<file path="src/rtl/pll_reset_seq.sv">
// PLL lock qualifier and reset sequencer for the fast TX clock domain.
// Turns the raw, asynchronous PLL lock flag into a debounced reset/ready pair, a RUN-gated tick and lock-loss status.
module pll_reset_seq #(
  parameter int LOCK_CYCLES = 4096,
  parameter int RST_HOLD    = 64,
  parameter int LOSS_FILTER = 8,
  parameter int DIV         = 219,
  parameter int CNT_W       = 13
) (
  input  logic       clock,
  input  logic       reset,
  input  logic       locked,
  input  logic       lost_clr,
  output logic       rst_out,
  output logic       ready,
  output logic       tick,
  output logic       lock_lost,
  output logic [7:0] relock_count,
  output logic [1:0] state
);

  localparam int LOSS_W = $clog2(LOSS_FILTER + 1);
  localparam int DIV_W  = $clog2(DIV);

  typedef enum logic [1:0] {
    ST_WAIT_LOCK = 2'd0,
    ST_QUALIFY   = 2'd1,
    ST_HOLD      = 2'd2,
    ST_RUN       = 2'd3
  } state_t;

  state_t              r_state;
  logic [1:0]          r_sync;
  logic [CNT_W-1:0]    r_cnt;
  logic [LOSS_W-1:0]   r_loss;
  logic [DIV_W-1:0]    r_div;
  logic                r_rst_out;
  logic                r_ready;
  logic                r_tick;
  logic                r_lock_lost;
  logic [7:0]          r_relock;

  state_t              w_state_nxt;
  logic [CNT_W-1:0]    w_cnt_nxt;
  logic [LOSS_W-1:0]   w_loss_nxt;
  logic [DIV_W-1:0]    w_div_nxt;
  logic                w_tick_nxt;
  logic                w_loss_event;
  logic                w_run_stay;
  logic                w_lk;

  assign w_lk = r_sync[1];

  always_comb begin
    // NOTE: every combinational output gets a default first so no path can infer a latch.
    w_state_nxt  = r_state;
    w_cnt_nxt    = r_cnt;
    w_loss_nxt   = '0;
    w_loss_event = 1'b0;
    unique case (r_state)
      ST_WAIT_LOCK: begin
        if (w_lk) begin
          w_state_nxt = ST_QUALIFY;
          w_cnt_nxt   = '0;
        end
      end
      ST_QUALIFY: begin
        if (!w_lk) begin
          w_state_nxt = ST_WAIT_LOCK;
          w_cnt_nxt   = '0;
        end else if (r_cnt == CNT_W'(LOCK_CYCLES - 1)) begin
          w_state_nxt = ST_HOLD;
          w_cnt_nxt   = '0;
        end else begin
          w_cnt_nxt = r_cnt + CNT_W'(1);
        end
      end
      ST_HOLD: begin
        // A single unlocked cycle here aborts silently; it is not a filtered loss.
        if (!w_lk) begin
          w_state_nxt = ST_WAIT_LOCK;
          w_cnt_nxt   = '0;
        end else if (r_cnt == CNT_W'(RST_HOLD - 1)) begin
          w_state_nxt = ST_RUN;
          w_cnt_nxt   = '0;
        end else begin
          w_cnt_nxt = r_cnt + CNT_W'(1);
        end
      end
      ST_RUN: begin
        if (!w_lk) begin
          if (r_loss == LOSS_W'(LOSS_FILTER - 1)) begin
            w_state_nxt  = ST_WAIT_LOCK;
            w_loss_event = 1'b1;
          end else begin
            w_loss_nxt = r_loss + LOSS_W'(1);
          end
        end
      end
      default: w_state_nxt = ST_WAIT_LOCK;
    endcase

    // Divider only runs while RUN is both current and next, so it restarts at 0 on every entry.
    w_run_stay = (r_state == ST_RUN) && (w_state_nxt == ST_RUN);
    w_div_nxt  = '0;
    w_tick_nxt = 1'b0;
    if (w_run_stay) begin
      if (r_div == DIV_W'(DIV - 1)) begin
        w_tick_nxt = 1'b1;
      end else begin
        w_div_nxt = r_div + DIV_W'(1);
      end
    end
  end

  always_ff @(posedge clock) begin
    // NOTE: sequential state uses non-blocking assignments so every register samples pre-edge values.
    if (reset) begin
      r_sync      <= 2'b00;
      r_state     <= ST_WAIT_LOCK;
      r_cnt       <= '0;
      r_loss      <= '0;
      r_div       <= '0;
      r_rst_out   <= 1'b1;
      r_ready     <= 1'b0;
      r_tick      <= 1'b0;
      r_lock_lost <= 1'b0;
      r_relock    <= '0;
    end else begin
      r_sync    <= {r_sync[0], locked};
      r_state   <= w_state_nxt;
      r_cnt     <= w_cnt_nxt;
      r_loss    <= w_loss_nxt;
      r_div     <= w_div_nxt;
      r_rst_out <= (w_state_nxt != ST_RUN);
      r_ready   <= (w_state_nxt == ST_RUN);
      r_tick    <= w_tick_nxt;
      // A new loss outranks a simultaneous clear.
      if (w_loss_event) begin
        r_lock_lost <= 1'b1;
      end else if (lost_clr) begin
        r_lock_lost <= 1'b0;
      end
      if (w_loss_event && (r_relock != 8'hFF)) begin
        r_relock <= r_relock + 8'd1;
      end
    end
  end

  assign rst_out      = r_rst_out;
  assign ready        = r_ready;
  assign tick         = r_tick;
  assign lock_lost    = r_lock_lost;
  assign relock_count = r_relock;
  assign state        = r_state;

endmodule

</file>
<file path="config.mk">
export PLATFORM = asap7
export DESIGN_NAME = pll_reset_seq
export DESIGN_NICKNAME = d
export VERILOG_FILES = /design/src/rtl/pll_reset_seq.sv
export SDC_FILE = /design/constraint.sdc
export NUM_CORES = 1
export LEC_CHECK = 0
export ABC_AREA = 1
export BUFFER_PORTS_ARGS = -buffer_cell BUFx2_ASAP7_75t_R
export CORE_MARGIN = 1.2
export CORE_UTILIZATION = 45
export CORNER = TC
export DETAILED_ROUTE_END_ITERATION = 16
export GPL_ROUTABILITY_DRIVEN = 0
export PLACE_DENSITY = 0.71
export SYNTH_ARGS = -nofsm -noshare
export SYNTH_HDL_FRONTEND = slang
export SYNTH_SLANG_ARGS = --single-unit
export TNS_END_PERCENT = 1
</file>
<file path="constraint.sdc">
# times in ps, capacitances in fF
create_clock -name clock -period 230 [get_ports clock]
set_input_delay 46 -clock clock [delete_from_list [all_inputs] [get_ports clock]]
set_output_delay 46 -clock clock [all_outputs]
set_load 3 [all_outputs]
</file>
=== Yosys cells after proc, flatten, opt, wreduce, memory -nomap -nowiden ===
Index checks and enable logic that the tools add are counted.

* $add $sub $neg: 4
* Multipliers: 0
* Div/mod/pow operators: 0
* Magnitude comparators: 0
* Equal/unequal tests: 11
* Shift operators: 0
* Multiplexer cells: 20
* Bitwise gates (word level): 2
* Reduce and logical (&&, ||, !) cells: 9

{| class="wikitable"
|+ Operator list
! kind !! count
|-
| $mux W13 || 5
|-
| $pmux W13 S3 || 1
|-
| $add A8 B1 Y8 const B || 2
|-
| $mux W2 || 7
|-
| $add A13 B1 Y13 const B || 1
|-
| $eq A13 B12 Y1 const B || 1
|-
| $eq A13 B6 Y1 const B || 1
|-
| $eq A8 B8 Y1 const B || 1
|-
| $ne A8 B8 Y1 const B || 1
|-
| $pmux W2 S4 || 1
|-
| $eq A2 B2 Y1 const B || 3
|-
| $mux W1 || 6
|-
| $add A4 B1 Y4 const B || 1
|-
| $eq A4 B3 Y1 const B || 1
|-
| $ne A2 B2 Y1 const B || 2
|-
| $reduce_or A4 Y1 || 1
|-
| $reduce_bool A3 Y1 || 1
|-
| $reduce_or A3 Y1 || 1
|-
| $eq A2 B1 Y1 const B || 1
|-
| $logic_and A1 B1 Y1 || 2
|-
| $logic_not A2 Y1 || 1
|-
| $not A1 Y1 || 2
|-
| $reduce_and A2 Y1 || 1
|-
| $reduce_bool A2 Y1 || 1
|-
| $reduce_or A2 Y1 || 1
|}

* Register bits: 41
* Bits in latches: 0
* Memory bits (writable): 0
* ROM bits: 0
* Output and inout bits: 14
* Logic and storage cells: 56
* Memories: 0

=== Longest topological paths before layout ===
Gate-level depths: netlist of run 1.

* Depth in word-level cells: 8
* Depth in mapped cells: 9

=== Worst setup path after synthesis of run 1 ===
No wires, ideal clock.

* Path kind: reg-to-reg
* Start point: reg r_cnt[0]
* End point: reg r_cnt[7]
* Arrival: 230.3 ps
* Data required time: 209.9 ps
* Path slack: -20.4 ps
* Stages on the path, launching flop included: 7
* Path buffers: 0
* Period minus slack after synthesis: 250.4 ps
* Path through: DFFHQNx1 > NOR2x1 > NAND2x2 > NOR2x1 > NAND2x2 > XNOR2x2 > NOR2x2

* Cells in the longest elaborated chain, start to end: 4

{| class="wikitable"
|+ RTL lines
! item !! RTL line !! RTL
|-
| start: declaration || 34 || <nowiki>logic [CNT_W-1:0] r_cnt;</nowiki>
|-
| start signal: assignment || 132 || <nowiki>r_cnt <= w_cnt_nxt;</nowiki>
|-
| $add A13 B1 Y13 (tied with other cells) || 75, 87 ||
|-
| $mux W13 (on tied branches) || 83, 71 ||
|-
| $mux W13 (on tied branches) || 80, 68 ||
|-
| $pmux W13 S3 * || 60 || <nowiki>unique case (r_state)</nowiki>
|}

Every way passes the cells marked *; elsewhere a longest branch is shown, timed or not.
A chain may end at the register's enable or synchronous reset.

=== Final worst setup path of run 1 ===
* Start point: reg r_state[0] (netlist: state[0])
* End point: reg r_cnt[3]

* Cells in the longest elaborated chain, start to end: 3

{| class="wikitable"
|+ RTL lines
! item !! RTL line !! RTL
|-
| start: declaration || 32 || <nowiki>state_t r_state;</nowiki>
|-
| start signal: assignment || 131 || <nowiki>r_state <= w_state_nxt;</nowiki>
|-
| $eq A2 B2 Y1 (tied with other cells) || 60 ||
|-
| $reduce_bool A3 Y1 (no source line) / $ne A2 B2 Y1 (equally long branches) || -- ||
|-
| $reduce_and A2 Y1 (no source line) || -- ||
|}

Several ways; a longest one is shown, not always the timed one.

==> results of run 1 <==
==> sequential cells by signal (all words and copies together) (netlist names) <==
| signal | cells |
|---|---|
| r_loss | 4 |
| relock_count | 8 |
| r_sync | 2 |
| r_cnt | 13 |
| ready | 1 |
| tick | 1 |
| state | 2 |
| rst_out | 1 |
| lock_lost | 1 |
| r_div | 8 |
==> worst max path at each step <==
| stage | endpoint | startpoint |
|---|---|---|
| detailed placement | r_cnt[3] | r_cnt[4] |
| global route | r_cnt[3] | state[0] |
| CTS | r_cnt[3] | state[0] |
| floorplan | r_cnt[7] | r_cnt[0] |
| global placement | r_cnt[3] | r_cnt[4] |
| finish | r_cnt[3] | state[0] |
==> synthesized netlist by cell type <==
| library cell | n |
|---|---|
| AND4x1 | 2 |
| NOR3x2 | 2 |
| BUFx6f | 1 |
| NAND2x1 | 29 |
| AO21x1 | 4 |
| BUFx2 | 1 |
| INVx2 | 7 |
| NAND2x2 | 7 |
| NAND3x1 | 3 |
| AND3x2 | 1 |
| OAI22x1 | 1 |
| AND2x2 | 8 |
| OR3x1 | 2 |
| OAI21x1 | 20 |
| INVx3 | 3 |
| BUFx12f | 1 |
| AND3x4 | 1 |
| NOR2x2 | 19 |
| OR4x1 | 1 |
| AND2x4 | 1 |
| XOR2x2 | 10 |
| NOR2x1 | 21 |
| OA21x2 | 2 |
| INVx1 | 34 |
| DFFHQNx1 | 41 |
| AND3x1 | 8 |
| AOI21x1 | 12 |
| XNOR2x2 | 1 |
| NOR3x1 | 9 |
| OR2x2 | 1 |
==> layer usage <==
layer	part of all wire [%]	wire length, um
M2	46	213
M3	45	208
M4	5.4	25
M5	3.0	14
M6	0	0
M7	0	0
==> power by group through the flow <==
stage / clock [mW] / combinational [mW] / sequential, mW
6_report: 0.105 / 0.0267 / 0.212
3_5_place_dp: 0 / 0.0259 / 0.222
4_1_cts: 0.107 / 0.0265 / 0.212
2_1_floorplan: 0 / 0.0177 / 0.222
3_3_place_gp: 0 / 0.0259 / 0.222
5_1_grt: 0.112 / 0.0280 / 0.212
==> final cells by class <==
type	count	area (um^2)	share of cell area, %
inverter	44	2.19	5.18
multi-input combinational	165	19.5	46.1
clock inverter	2	0.175	0.415
timing repair buffer	67	6.15	14.6
sequential	41	12.0	28.4
clock buffer	6	0.437	1.04
tap	62	1.81	4.28
==> cells by family (layout without fill, tap and decap cells) <==
logic type	after synthesis	in the layout	share of synthesized area (%)
simple gates	115	115	38.7
xor+xnor	11	11	5.21
flops	41	41	35.3
compound gates	39	39	13.1
buf+inv	47	119	7.67
==> stage by stage <==
step                worst slack (ps)  utilization (%)  area [um^2]  hold WS [ps]  std cells
floorplan                      -16.9                -         33.8          48.9        253
global placement               -10.6             56.3         40.4          49.1        373
detailed placement             -14.0             56.3         40.4          49.3        373
CTS                            -8.24             58.3         41.9        0.0844        385
global route                   -18.0             58.7         42.2          7.58        387
finish                         -8.91             58.7         42.2          10.8        387
==> placed cells by master, fill, tap and decap left out, types with 2 or more instances in the layout <==
| master | Yosys | routed |
|---|---|---|
| BUFx2 | 1 | 18 |
| INVx1 | 34 | 29 |
| INVx3 | 3 | 4 |
| NAND2x1 | 29 | 29 |
| OR3x1 | 2 | 2 |
| NOR3x2 | 2 | 2 |
| DFFHQNx1 | 41 | 39 |
| INVx2 | 7 | 12 |
| AND3x4 | 1 | 2 |
| NOR2x2 | 19 | 20 |
| AND3x1 | 8 | 7 |
| OAI21x1 | 20 | 20 |
| AOI21x1 | 12 | 12 |
| AO21x1 | 4 | 4 |
| AND4x1 | 2 | 2 |
| NAND3x1 | 3 | 3 |
| NAND2x2 | 7 | 7 |
| NOR2x1 | 21 | 20 |
| XOR2x2 | 10 | 10 |
| NOR3x1 | 9 | 9 |
| BUFx6f | 1 | 8 |
| BUFx3 | 0 | 47 |
| DFFHQNx2 | 0 | 2 |
| AND2x2 | 8 | 8 |
| OA21x2 | 2 | 2 |
==> critical path, delay by kind of cell (launching register included) <==
family | cells | cell delay [ps]
flops | 1 | 82
simple gates | 3 | 60
buf+inv | 2 | 48
compound gates | 2 | 33
==> timing repair <==
action | in CTS | in global routing
pin swaps | 12 | 6
endpoints found under the hold margin | 0 | 1
hold buffers | 0 | 1
setup buffers | 4 | 1
gates resized for setup | 14 | 6
setup endpoints to repair | 25 | 37
cloned | 0 | 0
==> flow_metrics.py, run 1 <==
metrics = {
    "run_status": {
        "outcome": "complete, but fails checks",
        "violations": "setup timing",
    },
    "routing": {
        "post_drt_wl_per_cell_um": 1.19,
        "vias": 2097,
        "drtPass1Iterations": 3,
        "routed_wirelength_um": 462,
        "drtAntennaViolNets": 0,
        "vias_per_cell": 5.42,
        "drc": 0,
        "drtIter0Drc": 45,
    },
    "setup_path": {
        "critPathLaunchType": "flip-flop",
        "worst-path-max-fanout": 8,
        "required_ps": 272,
        "critPathKind": "reg -> reg",
        "cpMaxStageDelayCell": "DFFHQNx2",
        "reg2reg_depth": 7,
        "critPathCaptureType": "flip-flop",
        "timing.rr.end": "r_cnt[3]",
        "cpMostUsedCell": "OAI21x1",
        "path_cells": "INVx2 -> AND3x4 -> OAI21x1 -> NAND2x2 -> OAI21x1 -> BUFx6f -> NOR2x1",
        "regToRegSetupSlack_ps": -9,
        "arrival_ps": 281,
        "reg2reg_from": "state[0]",
        "slowest_delay_ps": 82,
    },
    "sta": {
        "rsz0062_at_grt": "yes",
        "postLayoutSetupSlackWorst_ps": -8.91,
        "fin_worst_skew_ps": 6.58,
        "tightest_slew_ps": 53.0,
        "min_period_ps": 239,
        "setup_viol": 20,
        "post-route-period-util_pct": 104,
        "setup-tns-final_ps": -81.5,
        "fmax_mhz": 4190,
        "drv_slew": 0,
        "hold_violations": 0,
        "slew_headroom_pct": 83.4,
    },
    "min_path": {
        "hold_end": "lock_lost",
        "whs_path_depth": 3,
        "holdCritStartpoint": "lost_clr",
        "hold_class": "in -> reg",
    },
    "power_and_ir_drop": {
        "p_int_mw": 0.253,
        "p_leak_nw": 43.4,
        "powerDensity_nw_per_um2": 8140,
        "vdd_drop_max_uv": 2160,
        "switchingPower_mw": 0.0903,
        "p_sw_share_pct": 26.3,
        "clkPwrFrac_pct": 30.5,
        "power_frac_comb_pct": 7.8,
        "pwr-share-seq_pct": 61.8,
        "finalPower_mw": 0.344,
    },
    "grt": {
        "grt_util_m3_pct": 9.33,
        "grt_max_degree": 14,
        "grt_first_pass_wirelength_um": 840,
        "grt_overflow_total": 0,
        "grt_util_m4_pct": 1.70,
        "grt.total_usage_pct": 5.14,
        "grt_busiest_layer": "M2",
        "grt_pass1_vias": 2023,
        "use_m2_pct": 12.2,
    },
    "layout": {
        "area_growth_pct": 24.7,
        "final_nets": 328,
        "nFillCells": 376,
        "n_antenna_cell": 0,
        "drive_gt1_share_pct": 45.2,
    },
    "logic_synthesis": {
        "synth_top_area_share_pct": 35.3,
        "syn_avg_cell_area_um2": 0.134,
        "synth-seq-cells": 41,
        "ys_seq_area_share_pct": 35.3,
        "netlist_area_um2": 33.8,
        "yosysUniqueCellTypes": 30,
        "syn-num-nets": 257,
        "synthCells": 253,
        "ys_warn_count": 1,
        "synthTopCellsByArea": "DFFHQNx1, NOR2x2, NAND2x1",
        "yosys.area.top_type": "DFFHQNx1",
    },
    "placement": {
        "hpwlAfterDp_um": 375,
        "io_buffers": 17,
    },
    "floorplanning": {
        "die_h_um": 11.1,
        "initial_core_util_pct": 47.1,
        "row_count": 31,
        "core_um2": 71.9,
        "boundaryPins": 18,
        "fp.dieW_um": 11.1,
        "die_area_um2": 123,
    },
    "clock_network": {
        "htreeDepth": 2,
        "cts.clk_slew.worst_paths_ps": 43,
        "ctsRootBufferMaster": "BUFx2",
        "cts-buffers-inserted": 5,
        "cts_tree": "done",
        "clock-sinks": 41,
        "cts.path.max_buffers": 2,
        "clkLatencyLatePin_ps": 56,
    },
    "flow_run": {
        "cap_violations": 0,
    },
}
Note: power is estimated with default switching activity, not from simulation.
==> inputs of run 2 (changes only) <==
--- a/config.mk
+++ b/config.mk
@@ -6,13 +6,15 @@
 export NUM_CORES = 1
 export LEC_CHECK = 0
 export ABC_AREA = 1
-export BUFFER_PORTS_ARGS = -buffer_cell BUFx2_ASAP7_75t_R
+export CELL_PAD_IN_SITES_DETAIL_PLACEMENT = 0
+export CELL_PAD_IN_SITES_GLOBAL_PLACEMENT = 1
 export CORE_MARGIN = 1.2
 export CORE_UTILIZATION = 45
 export CORNER = TC
 export DETAILED_ROUTE_END_ITERATION = 16
+export DONT_BUFFER_PORTS = 1
 export GPL_ROUTABILITY_DRIVEN = 0
-export PLACE_DENSITY = 0.71
+export PLACE_DENSITY = 0.81
 export SYNTH_ARGS = -nofsm -noshare
 export SYNTH_HDL_FRONTEND = slang
 export SYNTH_SLANG_ARGS = --single-unit
==> run 2 against run 1 <==
The flow still finishes with violations (setup timing). Critical path depth increased by 2. Sequential cell count did not move. First-iteration DRC count is 38% lower. Clock skew is 0.93 ps lower. Utilization up 0.12 points. Combinational power about the same. Cell area grew 0.21%. Sequential power about the same. Power is 20% higher. Maximum frequency decreased by 1.5%. Critical endpoint is now r_cnt[11]. Largest cell class unchanged.
==> flow_metrics.py, run 2 (synthesis results as in run 1) <==
metrics = {
    "routing": {
        "drc": 0,
        "drtAntennaViolNets": 0,
        "drtPass1Iterations": 3,
        "post_drt_wl_per_cell_um": 1.30,
        "vias": 2072,
        "routed_wirelength_um": 495,
        "vias_per_cell": 5.42,
        "drtIter0Drc": 28,
    },
    "grt": {
        "grt_busiest_layer": "M2",
        "grt_util_m3_pct": 10.2,
        "use_m2_pct": 12.7,
        "grt_util_m4_pct": 1.90,
        "grt.total_usage_pct": 5.46,
        "grt_pass1_vias": 2032,
        "grt_max_degree": 14,
        "grt_first_pass_wirelength_um": 880,
        "grt_overflow_total": 0,
    },
    "placement": {
        "io_buffers": 0,
        "hpwlAfterDp_um": 390,
    },
    "power_and_ir_drop": {
        "p_leak_nw": 43.5,
        "clkPwrFrac_pct": 42.2,
        "vdd_drop_max_uv": 3260,
        "p_int_mw": 0.323,
        "power_frac_comb_pct": 6.4,
        "finalPower_mw": 0.413,
        "pwr-share-seq_pct": 51.4,
        "switchingPower_mw": 0.0893,
        "powerDensity_nw_per_um2": 9760,
        "p_sw_share_pct": 21.6,
    },
    "setup_path": {
        "regToRegSetupSlack_ps": -13,
        "reg2reg_from": "r_cnt[5]",
        "required_ps": 275,
        "timing.rr.end": "r_cnt[11]",
        "worst-path-max-fanout": 7,
        "critPathLaunchType": "flip-flop",
        "critPathKind": "reg -> reg",
        "critPathCaptureType": "flip-flop",
        "startpoint": "r_cnt[5]",
        "reg2reg_depth": 9,
        "arrival_ps": 287,
    },
    "min_path": {
        "whs_path_depth": 3,
        "holdCritStartpoint": "reset",
        "hold_class": "in -> reg",
        "hold_end": "relock_count[6]",
    },
    "sta": {
        "slew_headroom_pct": 77.0,
        "fin_worst_skew_ps": 5.65,
        "hold_violations": 0,
        "rsz0062_at_grt": "yes",
        "post-route-period-util_pct": 105,
        "postLayoutSetupSlackWorst_ps": -12.6,
        "fmax_mhz": 4120,
        "min_period_ps": 243,
        "setup_viol": 16,
        "drv_slew": 0,
        "tightest_slew_ps": 73.4,
    },
    "clock_network": {
        "htreeDepth": 2,
        "clkLatencyLatePin_ps": 56,
        "cts_tree": "done",
        "cts-buffers-inserted": 5,
        "cts.clk_slew.worst_paths_ps": 41,
        "clock-sinks": 41,
        "cts.path.max_buffers": 2,
        "ctsRootBufferMaster": "BUFx2",
    },
    "layout": {
        "top_register": "r_cnt",
        "largest_reg_flops": 13,
        "regArea_um2": 12.0,
        "fin_util_pct": 58.9,
        "area_growth_pct": 25.0,
        "final_common_cell": "BUFx3",
        "drive_gt1_share_pct": 43.8,
        "n_antenna_cell": 0,
        "nFillCells": 362,
        "multi_input_area_um2": 19.4,
        "layout_common_cells": "BUFx3, DFFHQNx1, INVx1, NAND2x1, NOR2x2",
        "final_nets": 323,
    },
    "floorplanning": {
        "initial_core_util_pct": 47.1,
        "boundaryPins": 18,
        "die_h_um": 11.1,
        "die_area_um2": 123,
        "fp.dieW_um": 11.1,
        "row_count": 31,
        "core_um2": 71.9,
    },
    "flow_run": {
        "cap_violations": 0,
    },
    "run_status": {
        "violations": "setup timing",
        "outcome": "complete, but fails checks",
    },
}
run 2: cell types whose count changed in the layout (fill, tap and decap cells not counted):
cell    previous run  this run
BUFx6f             8         6
BUFx3             47        52
AND3x2             1         2
NOR2x2            20        21
INVx2             12         8
INVx5              1         0
AND3x4             2         1
NOR2x1            20        19
BUFx10             0         2
INVx1             29        32
BUFx2             18         9
BUFx24             0         1
run 2: what timing repair did:
| action | in CTS | in global routing |
|---|---|---|
| hold buffers | 3 | 1 |
| resized for setup | 6 | 4 |
| setup buffers | 2 | 2 |
| endpoints found under the hold margin | 13 | 1 |
| pin swaps | 13 | 10 |
| endpoints found under the setup margin | 18 | 34 |
run 2: worst max path at each step:
stage	to	slack (ps)	cells past startpoint
finish	r_cnt[11]	-13	9
detailed placement	r_cnt[9]	-13	6
global route	r_cnt[9]	-22	9
CTS	r_cnt[11]	-14	9
global placement	r_cnt[11]	-8	9
floorplan	r_cnt[7]	-17	6
run 2: cell type report:
class / count / area share (%)
well taps: 62 / 4.27
flip-flops and latches: 41 / 28.3
repair buffers: 62 / 13.5
multi-input cells: 165 / 45.9
inverters: 44 / 5.10
clock buffers: 8 / 2.86
run 2: routing by layer:
layer  up-vias  routed length, um
M5           0                 14
M6           0                  0
M1         913                  -
M7           -                  0
M4          15                 30
M2        1095                219
M3          49                231
run 2: stage by stage:
step	instance area, um^2	setup WS [ps]	cells	hold slack, ps	TNS (ps)
2_1_floorplan	33.8	-16.9	253	48.9	-198
3_3_place_gp	40.2	-8.37	366	43.1	-81.0
4_1_cts	42.0	-14.1	379	1.66	-155
6_report	42.3	-12.6	382	3.24	-141
3_5_place_dp	40.2	-12.6	366	43.1	-142
5_1_grt	42.3	-21.9	382	1.01	-370
run 2: power by group through the flow:
| stage | combinational (mW) | clock [mW] | sequential [mW] |
|---|---|---|---|
| finish | 0.0266 | 0.174 | 0.212 |
| global route | 0.0277 | 0.183 | 0.212 |
| CTS | 0.0264 | 0.177 | 0.212 |
| detailed placement | 0.0234 | 0 | 0.222 |
| global placement | 0.0233 | 0 | 0.222 |
| floorplan | 0.0177 | 0 | 0.222 |
run 2: worst max-delay path, stage by stage (launching register included):
cell and delay (ps):
DFFHQNx1 76, NOR2x2 18, NAND2x2 18, INVx2 9, NAND2x1 11, OAI21x1 17, NAND2x2 18, OAI21x1 17
BUFx6f 32, NOR2x2 12
